This run uses the ASAP7 PDK with modified .lib files. The gates' delay, capacitance and power values were changed, so the results differ from those of the original ASAP7. The other PDK files (.lef, .gds, wire RC) are unchanged.

===== src/rtl/spi_cmd_receiver.sv =====
// SPI command receiver: deserialises mode-0 SPI bytes into a small FIFO and
// replays each byte to the plane controller as a fixed-width dataEn pulse
// followed by a minimum idle gap.
module spi_cmd_receiver #(
  parameter int D_WIDTH    = 8,
  parameter int FIFO_DEPTH = 4,
  parameter int EN_CYCLES  = 8,
  parameter int GAP_CYCLES = 8
) (
  input  logic               clk,
  input  logic               reset,
  input  logic               sck,
  input  logic               mosi,
  input  logic               csN,
  input  logic               dcIn,
  output logic [D_WIDTH-1:0] dataOut,
  output logic               dataEn,
  output logic               rs,
  output logic               overflow,
  output logic               fifoEmpty
);

  localparam int PTR_W   = (FIFO_DEPTH > 1) ? $clog2(FIFO_DEPTH) : 1;
  localparam int CNT_W   = PTR_W + 1;
  localparam int BIT_W   = (D_WIDTH > 1) ? $clog2(D_WIDTH) : 1;
  localparam int MAX_CYC = (EN_CYCLES > GAP_CYCLES) ? EN_CYCLES : GAP_CYCLES;
  localparam int TMR_W   = $clog2(MAX_CYC + 1);

  typedef enum logic [1:0] {
    ST_IDLE,
    ST_STROBE,
    ST_GAP
  } state_t;

  // Synchronizer bit order: {sck, mosi, csN, dcIn}
  logic [3:0]         r_sync_meta;
  logic [3:0]         r_sync;
  logic               r_sck_prev;
  logic [D_WIDTH-1:0] r_shift;
  logic [BIT_W-1:0]   r_bit_cnt;
  logic [D_WIDTH:0]   r_mem [FIFO_DEPTH];
  logic [PTR_W-1:0]   r_wr_ptr;
  logic [PTR_W-1:0]   r_rd_ptr;
  logic [CNT_W-1:0]   r_count;
  logic               r_overflow;
  logic               r_fifo_empty;
  state_t             r_state;
  logic [TMR_W-1:0]   r_timer;
  logic [D_WIDTH-1:0] r_data_out;
  logic               r_data_en;
  logic               r_rs;

  logic               w_sck;
  logic               w_mosi;
  logic               w_cs_n;
  logic               w_dc;
  logic               w_sck_rise;
  logic               w_byte_done;
  logic [D_WIDTH-1:0] w_byte;
  logic               w_pop;
  logic               w_wr_ok;
  logic [CNT_W-1:0]   w_count_next;
  logic [D_WIDTH:0]   w_rd_word;

  assign w_sck       = r_sync[3];
  assign w_mosi      = r_sync[2];
  assign w_cs_n      = r_sync[1];
  assign w_dc        = r_sync[0];
  assign w_sck_rise  = w_sck & ~r_sck_prev;
  assign w_byte      = {r_shift[D_WIDTH-2:0], w_mosi};
  assign w_byte_done = ~w_cs_n & w_sck_rise & (r_bit_cnt == BIT_W'(D_WIDTH - 1));
  assign w_pop       = (r_state == ST_IDLE) && (r_count != '0);
  // A full FIFO still accepts a write when the same cycle frees a slot.
  assign w_wr_ok     = w_byte_done && ((r_count != CNT_W'(FIFO_DEPTH)) || w_pop);
  assign w_rd_word   = r_mem[r_rd_ptr];

  // Two-flop synchronizers for all host pins plus the sck history bit
  always_ff @(posedge clk or negedge reset) begin
    if (!reset) begin
      r_sync_meta <= '0;
      r_sync      <= '0;
      r_sck_prev  <= 1'b0;
    end else begin
      r_sync_meta <= {sck, mosi, csN, dcIn};
      r_sync      <= r_sync_meta;
      r_sck_prev  <= r_sync[3];
    end
  end

  // Shift in MSB first; deselect abandons any partial byte
  always_ff @(posedge clk or negedge reset) begin
    if (!reset) begin
      r_shift   <= '0;
      r_bit_cnt <= '0;
    end else if (w_cs_n) begin
      r_bit_cnt <= '0;
    end else if (w_sck_rise) begin
      r_shift <= w_byte;
      if (r_bit_cnt == BIT_W'(D_WIDTH - 1)) begin
        r_bit_cnt <= '0;
      end else begin
        r_bit_cnt <= r_bit_cnt + 1'b1;
      end
    end
  end

  // Next occupancy from the accepted write and the FSM pop
  always_comb begin
    w_count_next = r_count;
    case ({w_wr_ok, w_pop})
      2'b10:   w_count_next = r_count + 1'b1;
      2'b01:   w_count_next = r_count - 1'b1;
      default: w_count_next = r_count;
    endcase
  end

  // FIFO storage, no reset so it can map onto RAM
  always_ff @(posedge clk) begin
    if (w_wr_ok) begin
      r_mem[r_wr_ptr] <= {w_dc, w_byte};
    end
  end

  // FIFO pointers, occupancy, empty flag and sticky drop flag
  always_ff @(posedge clk or negedge reset) begin
    if (!reset) begin
      r_wr_ptr     <= '0;
      r_rd_ptr     <= '0;
      r_count      <= '0;
      r_fifo_empty <= 1'b1;
      r_overflow   <= 1'b0;
    end else begin
      if (w_wr_ok) begin
        r_wr_ptr <= r_wr_ptr + 1'b1;
      end
      if (w_pop) begin
        r_rd_ptr <= r_rd_ptr + 1'b1;
      end
      r_count      <= w_count_next;
      r_fifo_empty <= (w_count_next == '0);
      if (w_byte_done && !w_wr_ok) begin
        r_overflow <= 1'b1;
      end
    end
  end

  // Output sequencer: pop, hold dataEn for EN_CYCLES, then idle GAP_CYCLES
  always_ff @(posedge clk or negedge reset) begin
    if (!reset) begin
      r_state    <= ST_IDLE;
      r_timer    <= '0;
      r_data_out <= '0;
      r_data_en  <= 1'b0;
      r_rs       <= 1'b0;
    end else begin
      case (r_state)
        ST_IDLE: begin
          if (w_pop) begin
            r_data_out <= w_rd_word[D_WIDTH-1:0];
            r_rs       <= w_rd_word[D_WIDTH];
            r_data_en  <= 1'b1;
            r_timer    <= TMR_W'(EN_CYCLES - 1);
            r_state    <= ST_STROBE;
          end
        end
        ST_STROBE: begin
          if (r_timer == '0) begin
            r_data_en <= 1'b0;
            r_timer   <= TMR_W'(GAP_CYCLES - 1);
            r_state   <= ST_GAP;
          end else begin
            r_timer <= r_timer - 1'b1;
          end
        end
        ST_GAP: begin
          if (r_timer == '0) begin
            r_state <= ST_IDLE;
          end else begin
            r_timer <= r_timer - 1'b1;
          end
        end
        default: r_state <= ST_IDLE;
      endcase
    end
  end

  assign dataOut   = r_data_out;
  assign dataEn    = r_data_en;
  assign rs        = r_rs;
  assign overflow  = r_overflow;
  assign fifoEmpty = r_fifo_empty;

endmodule


===== config.mk =====
export PLATFORM = asap7
export DESIGN_NAME = spi_cmd_receiver
export DESIGN_NICKNAME = d
export VERILOG_FILES = /design/src/rtl/spi_cmd_receiver.sv
export SDC_FILE = /design/constraint.sdc
export NUM_CORES = 1
export LEC_CHECK = 0
export BUFFER_PORTS_ARGS = -buffer_cell BUFx2_ASAP7_75t_R
export CORE_MARGIN = 1.2
export CORE_UTILIZATION = 61
export CORNER = WC
export CTS_CLUSTER_DIAMETER = 30
export DETAILED_ROUTE_END_ITERATION = 8
export GPL_TIMING_DRIVEN = 0
export PLACE_DENSITY = 0.9
export SLEW_MARGIN = 20
export SYNTH_ARGS = -nofsm -noshare
export SYNTH_HDL_FRONTEND = slang
export SYNTH_SLANG_ARGS = --single-unit
export WC_NLDM_LIB_FILES = /design/modified/asap7sc7p5t_AO_RVT_SS_nldm_211120.lib /design/modified/asap7sc7p5t_INVBUF_RVT_SS_nldm_220122.lib /design/modified/asap7sc7p5t_OA_RVT_SS_nldm_211120.lib /design/modified/asap7sc7p5t_SIMPLE_RVT_SS_nldm_211120.lib /design/modified/asap7sc7p5t_SEQ_RVT_SS_nldm_220123.lib

===== constraint.sdc =====
# times in ps, capacitances in fF
create_clock -name clk -period 606 [get_ports clk]
set_input_delay 121.2 -clock clk [delete_from_list [all_inputs] [get_ports clk]]
set_output_delay 121.2 -clock clk [all_outputs]
set_load 5 [all_outputs]

===== asap7_excerpts/config.mk =====
# Some lines of asap7/config.mk
# The design's config.mk overrides what is set with ?=.
export DONT_USE_CELLS          = *x1p*_ASAP7* *xp*_ASAP7*
export DONT_USE_CELLS          += SDF* ICG*
export PLACE_DENSITY ?= 0.60
export MIN_ROUTING_LAYER       ?= M2
export MIN_CLK_ROUTING_LAYER   ?= M4
export MAX_ROUTING_LAYER       ?= M7

===== asap7_excerpts/tech.lef =====
# Some lines of asap7/lef/asap7_tech_1x_201209.lef
LAYER M1
  TYPE ROUTING ;
  DIRECTION VERTICAL ;
  PITCH 0.036 ;
  WIDTH 0.018 ;
END M1
LAYER M2
  TYPE ROUTING ;
  DIRECTION HORIZONTAL ;
  WIDTH 0.018 ;
  PITCH 0.045 0.036 ;
END M2
LAYER M3
  TYPE ROUTING ;
  DIRECTION VERTICAL ;
  PITCH 0.036 ;
  WIDTH 0.018 ;
END M3
LAYER M4
  TYPE ROUTING ;
  DIRECTION HORIZONTAL ;
  PITCH 0.048 ;
  WIDTH 0.024 ;
END M4
LAYER M5
  TYPE ROUTING ;
  DIRECTION VERTICAL ;
  PITCH 0.048 ;
  WIDTH 0.024 ;
END M5
LAYER M6
  TYPE ROUTING ;
  DIRECTION HORIZONTAL ;
  PITCH 0.064 ;
  WIDTH 0.032 ;
END M6
LAYER M7
  TYPE ROUTING ;
  DIRECTION VERTICAL ;
  PITCH 0.064 ;
  WIDTH 0.032 ;
  TYPE ROUTING ;
  DIRECTION VERTICAL ;
END M7
# Some lines of asap7/lef/asap7sc7p5t_28_R_1x_220121a.lef
SITE asap7sc7p5t
  CLASS CORE ;
  SIZE 0.054 BY 0.270 ;
END asap7sc7p5t

===== asap7_excerpts/setRC.tcl =====
# Some lines of asap7/setRC.tcl
# Resistance in kohm and capacitance in fF, per um of wire. Final timing uses extracted values instead.
set_layer_rc -layer M2 -resistance 4.62311E-02 -capacitance 1.84542E-01
set_layer_rc -layer M3 -resistance 3.63251E-02 -capacitance 1.53955E-01
set_layer_rc -layer M4 -resistance 2.03083E-02 -capacitance 1.89434E-01
set_layer_rc -layer M5 -resistance 1.93005E-02 -capacitance 1.71593E-01
set_layer_rc -layer M6 -resistance 1.18619E-02 -capacitance 1.76146E-01
set_layer_rc -layer M7 -resistance 1.25311E-02 -capacitance 1.47030E-01
set_wire_rc -signal -resistance 3.23151E-02 -capacitance 1.73323E-01
set_wire_rc -clock -resistance 5.13971E-02 -capacitance 1.44549E-01

===== asap7_excerpts/modified/cells.lib =====
/* Modified .lib (not the original ASAP7 values) */
/* An excerpt, not the whole library; the values are the modified ones that the flow read. Cells:
   for some kinds of gate, the type with the most total area after synthesis. Some cells of the
   worst setup path after layout are included. Delay tables are given for some arcs of that path,
   cut to the rows and columns near its slews and loads. Further tables are examples, with their
   first few index points only. All files have the units and conditions of the first. Other cells,
   attributes and tables are omitted. */
/* /design/modified/asap7sc7p5t_AO_RVT_SS_nldm_211120.lib (modified) */
library (asap7sc7p5t_AO_RVT_SS_nldm_211120) {
  delay_model : table_lookup;
  capacitive_load_unit (1,ff);
  leakage_power_unit : "1pW";
  time_unit : "1ps";
  voltage_unit : "1V";
  input_threshold_pct_fall : 50;
  input_threshold_pct_rise : 50;
  nom_voltage : 0.63;
  output_threshold_pct_fall : 50;
  output_threshold_pct_rise : 50;
  slew_lower_threshold_pct_fall : 10;
  slew_lower_threshold_pct_rise : 10;
  slew_upper_threshold_pct_fall : 90;
  slew_upper_threshold_pct_rise : 90;
  lu_table_template (delay_template_7x7_x1) {
    variable_1 : input_net_transition;
    variable_2 : total_output_net_capacitance;
  }
  cell (AOI21x1_ASAP7_75t_R) {
    area : 0.11664;
    leakage_power () {
      value : 1682.16;
    }
    pin (Y) {
      direction : output;
      function : "(!A1 * !B) + (!A2 * !B)";
      timing () {
        related_pin : "A2";
        timing_sense : negative_unate;
        timing_type : combinational;
        cell_rise (delay_template_7x7_x1) {
          index_1 ("20, 40, 80");
          index_2 ("0.36, 0.72");
          values ( \
            "19.3803, 22.2101", \
            "23.5543, 26.9537", \
            "29.1249, 33.3733" \
          );
        }
      }
    }
    pin (A1) {
      direction : input;
      capacitance : 0.9368;
    }
    pin (A2) {
      direction : input;
      capacitance : 0.80567;
    }
    pin (B) {
      direction : input;
      capacitance : 0.970378;
    }
  }
}
/* /design/modified/asap7sc7p5t_INVBUF_RVT_SS_nldm_220122.lib (modified) */
library (asap7sc7p5t_INVBUF_RVT_SS_nldm_211120) {
  lu_table_template (delay_template_7x7_x1) {
    variable_1 : input_net_transition;
    variable_2 : total_output_net_capacitance;
  }
  cell (BUFx2_ASAP7_75t_R) {
    area : 0.0729;
    leakage_power () {
      value : 2055.63;
    }
    pin (Y) {
      direction : output;
      function : "A";
    }
    pin (A) {
      direction : input;
      capacitance : 0.43559;
    }
  }
  cell (BUFx6f_ASAP7_75t_R) {
    area : 0.1458;
    pin (Y) {
      direction : output;
      function : "A";
      timing () {
        related_pin : "A";
        timing_sense : positive_unate;
        timing_type : combinational;
        cell_fall (delay_template_7x7_x1) {
          index_1 ("20, 40, 80");
          index_2 ("2.88, 5.76, 11.52");
          values ( \
            "38.603, 43.138, 50.7031", \
            "47.823, 52.3889, 59.9143", \
            "61.3997, 66.309, 74.2834" \
          );
        }
      }
    }
    pin (A) {
      direction : input;
      capacitance : 0.962546;
    }
  }
  cell (INVx1_ASAP7_75t_R) {
    area : 0.04374;
    leakage_power () {
      value : 636.442;
    }
    pin (Y) {
      direction : output;
      function : "!A";
      timing () {
        related_pin : "A";
        timing_sense : negative_unate;
        timing_type : combinational;
        cell_rise (delay_template_7x7_x1) {
          index_1 ("5, 10");
          index_2 ("0.72, 1.44");
          values ( \
            "8.34627, 12.2836", \
            "9.83262, 13.7971" \
          );
        }
      }
    }
    pin (A) {
      direction : input;
      capacitance : 0.509314;
    }
  }
}
/* /design/modified/asap7sc7p5t_OA_RVT_SS_nldm_211120.lib (modified) */
library (asap7sc7p5t_OA_RVT_SS_nldm_211120) {
  lu_table_template (delay_template_7x7_x1) {
    variable_1 : input_net_transition;
    variable_2 : total_output_net_capacitance;
  }
  power_lut_template (power_template_7x7_x1) {
    variable_1 : input_transition_time;
    variable_2 : total_output_net_capacitance;
  }
  cell (OA21x2_ASAP7_75t_R) {
    area : 0.10206;
    leakage_power () {
      value : 2944.9;
    }
    pin (Y) {
      direction : output;
      function : "(A1 * B) + (A2 * B)";
      timing () {
        related_pin : "A1";
        timing_sense : positive_unate;
        timing_type : combinational;
        cell_rise (delay_template_7x7_x1) {
          index_1 ("5, 10, 20");
          index_2 ("1.44, 2.88");
          values ( \
            "29.2914, 34.9195", \
            "30.7765, 36.4124", \
            "34.1253, 39.7343" \
          );
        }
      }
      internal_power () {
        related_pin : "B";
        when : "(!A1 * A2)";
        rise_power (power_template_7x7_x1) {
          index_1 ("5, 10, 20");
          index_2 ("1.44, 2.88, 5.76");
          values ( \
            "0.112876, 0.117835, 0.122455", \
            "0.111297, 0.116081, 0.12078", \
            "0.10863, 0.112962, 0.117654" \
          );
        }
      }
    }
    pin (A1) {
      direction : input;
      capacitance : 0.430924;
    }
    pin (A2) {
      direction : input;
      capacitance : 0.456056;
    }
    pin (B) {
      direction : input;
      capacitance : 0.446551;
    }
  }
}
/* /design/modified/asap7sc7p5t_SIMPLE_RVT_SS_nldm_211120.lib (modified) */
library (asap7sc7p5t_SIMPLE_RVT_SS_nldm_211120) {
  lu_table_template (delay_template_7x7_x1) {
    variable_1 : input_net_transition;
    variable_2 : total_output_net_capacitance;
  }
  power_lut_template (power_template_7x7_x1) {
    variable_1 : input_transition_time;
    variable_2 : total_output_net_capacitance;
  }
  cell (AND4x1_ASAP7_75t_R) {
    area : 0.10206;
    leakage_power () {
      value : 2614.63;
    }
    pin (Y) {
      direction : output;
      function : "(A * B * C * D)";
      timing () {
        related_pin : "A";
        timing_sense : positive_unate;
        timing_type : combinational;
        cell_rise (delay_template_7x7_x1) {
          index_1 ("5, 10, 20");
          index_2 ("0.72, 1.44");
          values ( \
            "41.1418, 47.9821", \
            "42.2323, 49.0481", \
            "44.6965, 51.5184" \
          );
        }
      }
    }
    pin (A) {
      direction : input;
      capacitance : 0.569653;
    }
    pin (B) {
      direction : input;
      capacitance : 0.526269;
    }
    pin (C) {
      direction : input;
      capacitance : 0.522528;
    }
    pin (D) {
      direction : input;
      capacitance : 0.542275;
    }
  }
  cell (NAND2x1_ASAP7_75t_R) {
    area : 0.08748;
    leakage_power () {
      value : 1866.42;
    }
    pin (Y) {
      direction : output;
      function : "(!A) + (!B)";
      timing () {
        related_pin : "A";
        timing_sense : negative_unate;
        timing_type : combinational;
        cell_rise (delay_template_7x7_x1) {
          index_1 ("5, 10, 20");
          index_2 ("0.72, 1.44, 2.88");
          values ( \
            "17.5116, 23.0643, 33.9357", \
            "19.4351, 25.0355, 35.952", \
            "23.5738, 29.1401, 40.057" \
          );
        }
      }
      internal_power () {
        related_pin : "B";
        rise_power (power_template_7x7_x1) {
          index_1 ("5, 10");
          index_2 ("0.72, 1.44, 2.88");
          values ( \
            "0.11148, 0.114967, 0.117504", \
            "0.106902, 0.111268, 0.114292" \
          );
        }
      }
    }
    pin (A) {
      direction : input;
      capacitance : 0.897152;
    }
    pin (B) {
      direction : input;
      capacitance : 0.896711;
    }
  }
  cell (NOR2x1_ASAP7_75t_R) {
    area : 0.08748;
    leakage_power () {
      value : 1663.61;
    }
    pin (Y) {
      direction : output;
      function : "(!A * !B)";
      timing () {
        related_pin : "A";
        timing_sense : negative_unate;
        timing_type : combinational;
        cell_rise (delay_template_7x7_x1) {
          index_1 ("5, 10, 20");
          index_2 ("0.72, 1.44, 2.88");
          values ( \
            "18.5465, 24.7311, 36.9654", \
            "20.7171, 26.9477, 39.2322", \
            "24.4749, 30.752, 43.1113" \
          );
        }
      }
    }
    pin (A) {
      direction : input;
      capacitance : 0.977813;
    }
    pin (B) {
      direction : input;
      capacitance : 0.99388;
    }
  }
  cell (OR2x2_ASAP7_75t_R) {
    area : 0.08748;
    pin (Y) {
      direction : output;
      function : "(A) + (B)";
      timing () {
        related_pin : "A";
        timing_sense : positive_unate;
        timing_type : combinational;
        cell_fall (delay_template_7x7_x1) {
          index_1 ("40, 80");
          index_2 ("1.44, 2.88");
          values ( \
            "55.3543, 61.8594", \
            "65.13, 71.9917" \
          );
        }
      }
    }
    pin (A) {
      direction : input;
      capacitance : 0.567641;
    }
    pin (B) {
      direction : input;
      capacitance : 0.584185;
    }
  }
  cell (OR4x1_ASAP7_75t_R) {
    area : 0.10206;
    leakage_power () {
      value : 1280.86;
    }
    pin (Y) {
      direction : output;
      function : "(A) + (B) + (C) + (D)";
      timing () {
        related_pin : "C";
        timing_sense : positive_unate;
        timing_type : combinational;
        cell_fall (delay_template_7x7_x1) {
          index_1 ("80, 160, 320");
          index_2 ("0.72, 1.44, 2.88");
          values ( \
            "85.7051, 93.7125, 106.423", \
            "96.8174, 105.199, 118.579", \
            "115.098, 124.081, 138.194" \
          );
        }
      }
    }
    pin (A) {
      direction : input;
      capacitance : 0.664786;
    }
    pin (B) {
      direction : input;
      capacitance : 0.611856;
    }
    pin (C) {
      direction : input;
      capacitance : 0.607024;
    }
    pin (D) {
      direction : input;
      capacitance : 0.629935;
    }
  }
  cell (OR5x1_ASAP7_75t_R) {
    area : 0.11664;
    pin (Y) {
      direction : output;
      function : "(A) + (B) + (C) + (D) + (E)";
      timing () {
        related_pin : "E";
        timing_sense : positive_unate;
        timing_type : combinational;
        cell_fall (delay_template_7x7_x1) {
          index_1 ("20, 40");
          index_2 ("1.44, 2.88, 5.76");
          values ( \
            "100.993, 114.964, 137.553", \
            "104.843, 118.85, 141.411" \
          );
        }
      }
    }
    pin (A) {
      direction : input;
      capacitance : 0.57967;
    }
    pin (B) {
      direction : input;
      capacitance : 0.521687;
    }
    pin (C) {
      direction : input;
      capacitance : 0.519833;
    }
    pin (D) {
      direction : input;
      capacitance : 0.521369;
    }
    pin (E) {
      direction : input;
      capacitance : 0.566004;
    }
  }
  cell (TIEHIx1_ASAP7_75t_R) {
    area : 0.04374;
    leakage_power () {
      value : 1.81692;
    }
    pin (H) {
      direction : output;
      function : "1";
    }
  }
  cell (XNOR2x2_ASAP7_75t_R) {
    area : 0.16038;
    leakage_power () {
      value : 3575.16;
    }
    pin (Y) {
      direction : output;
      function : "(A * B) + (!A * !B)";
      timing () {
        related_pin : "A";
        timing_sense : positive_unate;
        timing_type : combinational;
        when : "B";
        cell_rise (delay_template_7x7_x1) {
          index_1 ("5, 10");
          index_2 ("1.44, 2.88");
          values ( \
            "28.0365, 33.2107", \
            "29.2001, 34.376" \
          );
        }
      }
    }
    pin (A) {
      direction : input;
      capacitance : 0.974366;
    }
    pin (B) {
      direction : input;
      capacitance : 0.927494;
    }
  }
}
/* /design/modified/asap7sc7p5t_SEQ_RVT_SS_nldm_220123.lib (modified) */
library (asap7sc7p5t_SEQ_RVT_SS_nldm_220123) {
  lu_table_template (delay_template_7x7) {
    variable_1 : input_net_transition;
    variable_2 : total_output_net_capacitance;
  }
  power_lut_template (passive_power_template_7x1) {
    variable_1 : input_transition_time;
  }
  cell (DFFASRHQNx1_ASAP7_75t_R) {
    area : 0.37908;
    leakage_power () {
      value : 5726.28;
    }
    pin (QN) {
      direction : output;
      function : "IQN";
      timing () {
        related_pin : "CLK";
        timing_sense : non_unate;
        timing_type : rising_edge;
        cell_fall (delay_template_7x7) {
          index_1 ("40, 80, 160");
          index_2 ("2.88, 5.76");
          values ( \
            "129.145, 151.935", \
            "141.414, 164.227", \
            "158.797, 181.613" \
          );
        }
      }
    }
    pin (CLK) {
      direction : input;
      capacitance : 0.338506;
      internal_power () {
        when : "(!D * !RESETN * !SETN * !QN)";
        rise_power (passive_power_template_7x1) {
          index_1 ("5, 10, 20");
          values ( \
            "0.112502, 0.111669, 0.110349" \
          );
        }
      }
    }
    pin (D) {
      direction : input;
      capacitance : 0.411693;
    }
    pin (RESETN) {
      direction : input;
      capacitance : 0.54914;
    }
    pin (SETN) {
      direction : input;
      capacitance : 0.8006;
    }
    ff (IQN,IQNN) {
      clear : "!SETN";
      clocked_on : "CLK";
      next_state : "!D";
      preset : "!RESETN";
    }
  }
}

Results with the modified .lib:
Cells and area after synthesis, for the excerpt's cell types
instances and area
  cell              number  area of all instances (um2)
  DFFASRHQNx1       44      16.680
  OA21x2            35      3.572
  NAND2x1           31      2.712
  INVx1             61      2.668
  AOI21x1           19      2.216
  OR4x1             20      2.041
  AND4x1            14      1.429
  BUFx2             18      1.312
  XNOR2x2           7       1.123
  NOR2x1            6       0.525
  BUFx6f            2       0.292
  OR2x2             3       0.262
  OR5x1             2       0.233
  TIEHIx1           1       0.044
  other types (14)  122     19.450
  all cells         385     54.558

Cell delays on the worst setup path of the routed design
With extracted wires. A load is pins plus wire; the timer also models wire resistance, so a delay can differ from the table's value at that load.

start of the path
  path type = register to register
  launch clock arrival = 128.0 ps

arcs
  cell         timing arc  transitions  wire delay to the input (ps)  input slew (ps)  load capacitance (fF)  cell delay (ps)
  DFFASRHQNx1  CLK->QN     rise->fall   0.0                           68.5             3.66                   143.9
  OR2x2        A->Y        fall->fall   0.4                           76.8             1.30                   63.7
  OR5x1        E->Y        fall->fall   0.0                           22.9             5.57                   136.1
  OR4x1        C->Y        fall->fall   1.0                           97.5             1.14                   92.8
  BUFx6f       A->Y        fall->fall   0.1                           35.0             8.34                   52.6
  AOI21x1      A2->Y       fall->rise   2.3                           31.4             0.59                   23.7

at the end point
  arrival time = 644.7 ps
  required time = 707.0 ps
  path slack = 62.2 ps

Results with the modified .lib:
==> out/qor.csv <==
stage,metric,value,unit
run_status,status,finished clean,
yosys,register area share after synthesis,49.8,%
drt,DRT Wirelength,892,um
clock_tree,Root Driver,BUFx2,
clock_tree,worst skew pair latency,131,ps
pwr,Pleak,832,nW
critical_path,Worst path slowest cell,DFFASRHQNx1,
timing,Setup-failing EPs final,0,
drt,DRT iter0 DRCs,150,
drt,DRT antenna net count,0,
die,area of the die,141,um2
drt,drt drc,0,
critical_path,worst path cell trace,OR2x2 -> OR5x1 -> OR4x1 -> BUFx6f -> AOI21x1,
yosys,post-synth cell types,28,
critical_path,WP data arrival,645,ps
pwr,Net Sw Power,0.123,mW
timing,Clock Skews,15.0,ps
global_route,first-pass GRT wire length,1.49,mm
clock_tree,"Setup Fix Bufs, Post-CTS",0,
clock_tree,"Clk pin slew, worst setup/hold paths",71,ps
critical_path,CP Max Fanout,9,
placement,Placer Congestion,0.610,
drt,wl on M2,340,um
pwr,Int Pwr,0.142,mW
drt,Avg Vias per Cell,6.88,
drt,Routed WL per cell,1.67,um
pwr,pwr/cell area,4300,nW/um2
clock_tree,quantity of gates resized following cts,0,
timing,Final Cycle Share,89.7,%
drt,M3 routed WL,447,um
final_layout,Reg area,27.2,um2
drt,drt pass-1 iters,5,
placement,Post-DP HPWL,665,um
timing,actual slew at the worst max-slew pin,213,ps
final_layout,Area growth syn-to-layout,13.3,%
global_route,overall routing resource usage,8.14,%
yosys,Ys Warns,1,
pwr,Sw Ratio,46.4,%
clock_tree,hold buffers post-CTS,4,
drt,routed via count,3666,
global_route,GRT Residual Overflow,0,
final_layout,Ant. Diodes,0,
final_layout,filler instances,412,
die,row count,34,
hold_path,hold crit path type,input port to asynchronous set/reset pin,
timing,hold_ws,17.0,ps
final_layout,layout cell share with drive strength beyond 1,29.9,%
die,Top Ports,18,
placement,placed cell area,59.7,um2
clock_tree,CTS tree,built,
final_layout,Multi-input gate area,22.5,um2
pwr,Tot Pwr,0.266,mW
drt,WL M4,89,um
critical_path,Worst Setup Path Type,register to register,
final_layout,Final Util,71.6,%
yosys,syn avg cell area,0.142,um2
critical_path,CP Capture Type,register,
critical_path,crit-path max cell delay,144,ps
timing,setup_tns,0,ps
placement,port buffer count,17,
pwr,power share of the clock group,20.2,%
timing,fmax,1840,MHz
die,Die Y,11.9,um
clock_tree,H-tree depth,3,
critical_path,CP Data Required Time,707,ps
final_layout,fin area,61.8,um2
run,max-cap violation count,0,
final_layout,# nets final,466,
die,Starting Density,63.3,%
yosys,Yosys reg bits,80,
timing,final slew viol count,0,
clock_tree,CTS Sinks,80,
timing,fin crit period,544,ps
die,area of the core,86.3,um2
critical_path,R2R Setup Slk,62,ps
timing,final-report hold violation count,0,
pwr,Max IR drop VDD,1.76,mV
die,Chip Width,11.9,um
yosys,Syn Inst Count,385,
global_route,vias in the first global route,3253,
pwr,Gate power share,48.2,%
timing,Slew HR,33.6,%
pwr,sequential power share,31.5,%
timing,unrepaired setup endpoints after global routing,false,
yosys,synthesized area,54.6,um2
clock_tree,Bufs on Longest Clock Path,2,
critical_path,Startpoint Class,register,
clock_tree,cts bufs inserted,9,
global_route,largest net degree at the start of global routing,45,
## power by group through the flow
stage	Combinational (mW)	Clock [mW]	Sequential, mW
after detailed placement	0.128	0	0.0861
after CTS	0.129	0.0541	0.0838
after global routing	0.136	0.0584	0.0851
final	0.128	0.0537	0.0838
after global placement	0.126	0	0.0857
after floorplan	0.109	0	0.0846
## worst paths after layout
kind | start | cells past startpoint | end
max | r_bit_cnt[0] | 5 | r_mem[0][7]
min in group clk | mosi | 2 | r_sync_meta[2]
min | reset | 1 | r_shift[1]
max reg2reg | r_bit_cnt[0] | 5 | r_mem[0][7]
min reg2reg | r_sync_meta[2] | 1 | r_sync[2]
max in group asynchronous | reset | 1 | fifoEmpty
## critical path, delay by kind of cell, from the launching register on
family          cells  cell delay [ps]
simple gates        3              292
flops               1              144
buf+inv             1               53
compound gates      1               24
## per-stage QoR
step	instances	setup WS, ps
floorplan	428	108
global placement	513	85.6
detailed placement	513	84.7
CTS	533	62.2
global route	533	44.1
finish	533	62.2
## cells in the final DEF (no fill, tap or decap), types with 2 or more instances in the layout
cell type,netlist,routed
OR2x2,3,3
OR3x1,14,14
BUFx3,7,8
OAI21x1,3,3
AOI22x1,2,2
OA21x2,35,35
DFFASRHQNx1,44,44
AND2x2,9,9
AND5x1,10,10
OA211x2,19,19
NOR2x1,6,6
DFFHQNx1,36,36
AO221x1,2,2
INVx1,61,61
AND3x1,11,11
AND4x1,14,14
TIEHIx1,1,44
OR4x1,20,20
BUFx2,18,47
AOI21x1,19,19
BUFx8,0,2
BUFx6f,2,2
NAND2x1,31,31
OR5x1,2,2
INVx3,0,2
AO21x1,6,6
XNOR2x2,7,7
## cell usage after synthesis
master / n / share of area, %
OR5x1: 2 / 0.43
TIEHIx1: 1 / 0.080
BUFx3: 7 / 1.1
AO21x1: 6 / 0.96
AOI21x1: 19 / 4.1
DFFHQNx1: 36 / 19
AND2x2: 9 / 1.4
AO221x1: 2 / 0.53
NAND2x1: 31 / 5.0
BUFx2: 18 / 2.4
OR3x1: 14 / 2.2
AND3x1: 11 / 1.8
AOI22x1: 2 / 0.53
OAI22x1: 1 / 0.27
OR4x1: 20 / 3.7
BUFx6f: 2 / 0.53
OA31x2: 1 / 0.40
AND5x1: 10 / 2.1
INVx1: 61 / 4.9
XOR2x2: 1 / 0.29
OA21x2: 35 / 6.5
OA211x2: 19 / 4.1
DFFASRHQNx1: 44 / 31
OAI21x1: 3 / 0.64
AND4x1: 14 / 2.6
XNOR2x2: 7 / 2.1
OR2x2: 3 / 0.48
NOR2x1: 6 / 0.96
## cells by family after synthesis
family / share of synthesized area, %
buffers and inverters: 8.95
AND/OR/NAND/NOR: 20.8
flip-flops: 49.8
AO/OA/AOI/OAI: 18.0
other: 0.0802
XOR/XNOR: 2.35
## registers in the layout, indices dropped and copies added, names as in the netlist
signal / cells
r_wr_ptr: 2
dataEn: 1
r_sync: 4
r_rd_ptr: 2
r_sync_meta: 4
r_timer: 4
r_bit_cnt: 3
overflow: 1
fifoEmpty: 1
r_count: 3
dataOut: 8
r_sck_prev: 1
r_shift: 7
r_mem: 36
rs: 1
r_state: 2
## final cells by class
type                       count  share of cell area (%)
sequential                    80                    44.0
multi-input combinational    216                    36.3
inverter                      61                    4.32
buffer                        27                    3.59
tap                           68                    3.21
tie                           44                    3.11
timing repair buffer          21                    2.50
clock buffer                  12                    2.05
clock inverter                 4                   0.897
## layer usage
layer	part of all wire [%]	GRT usage, %
M2	38	19.3
M6	0	0
M3	50	16.5
M4	10	1.88
M7	0	0
M5	1.7	2.00
Power figures use the tool's default switching activity.
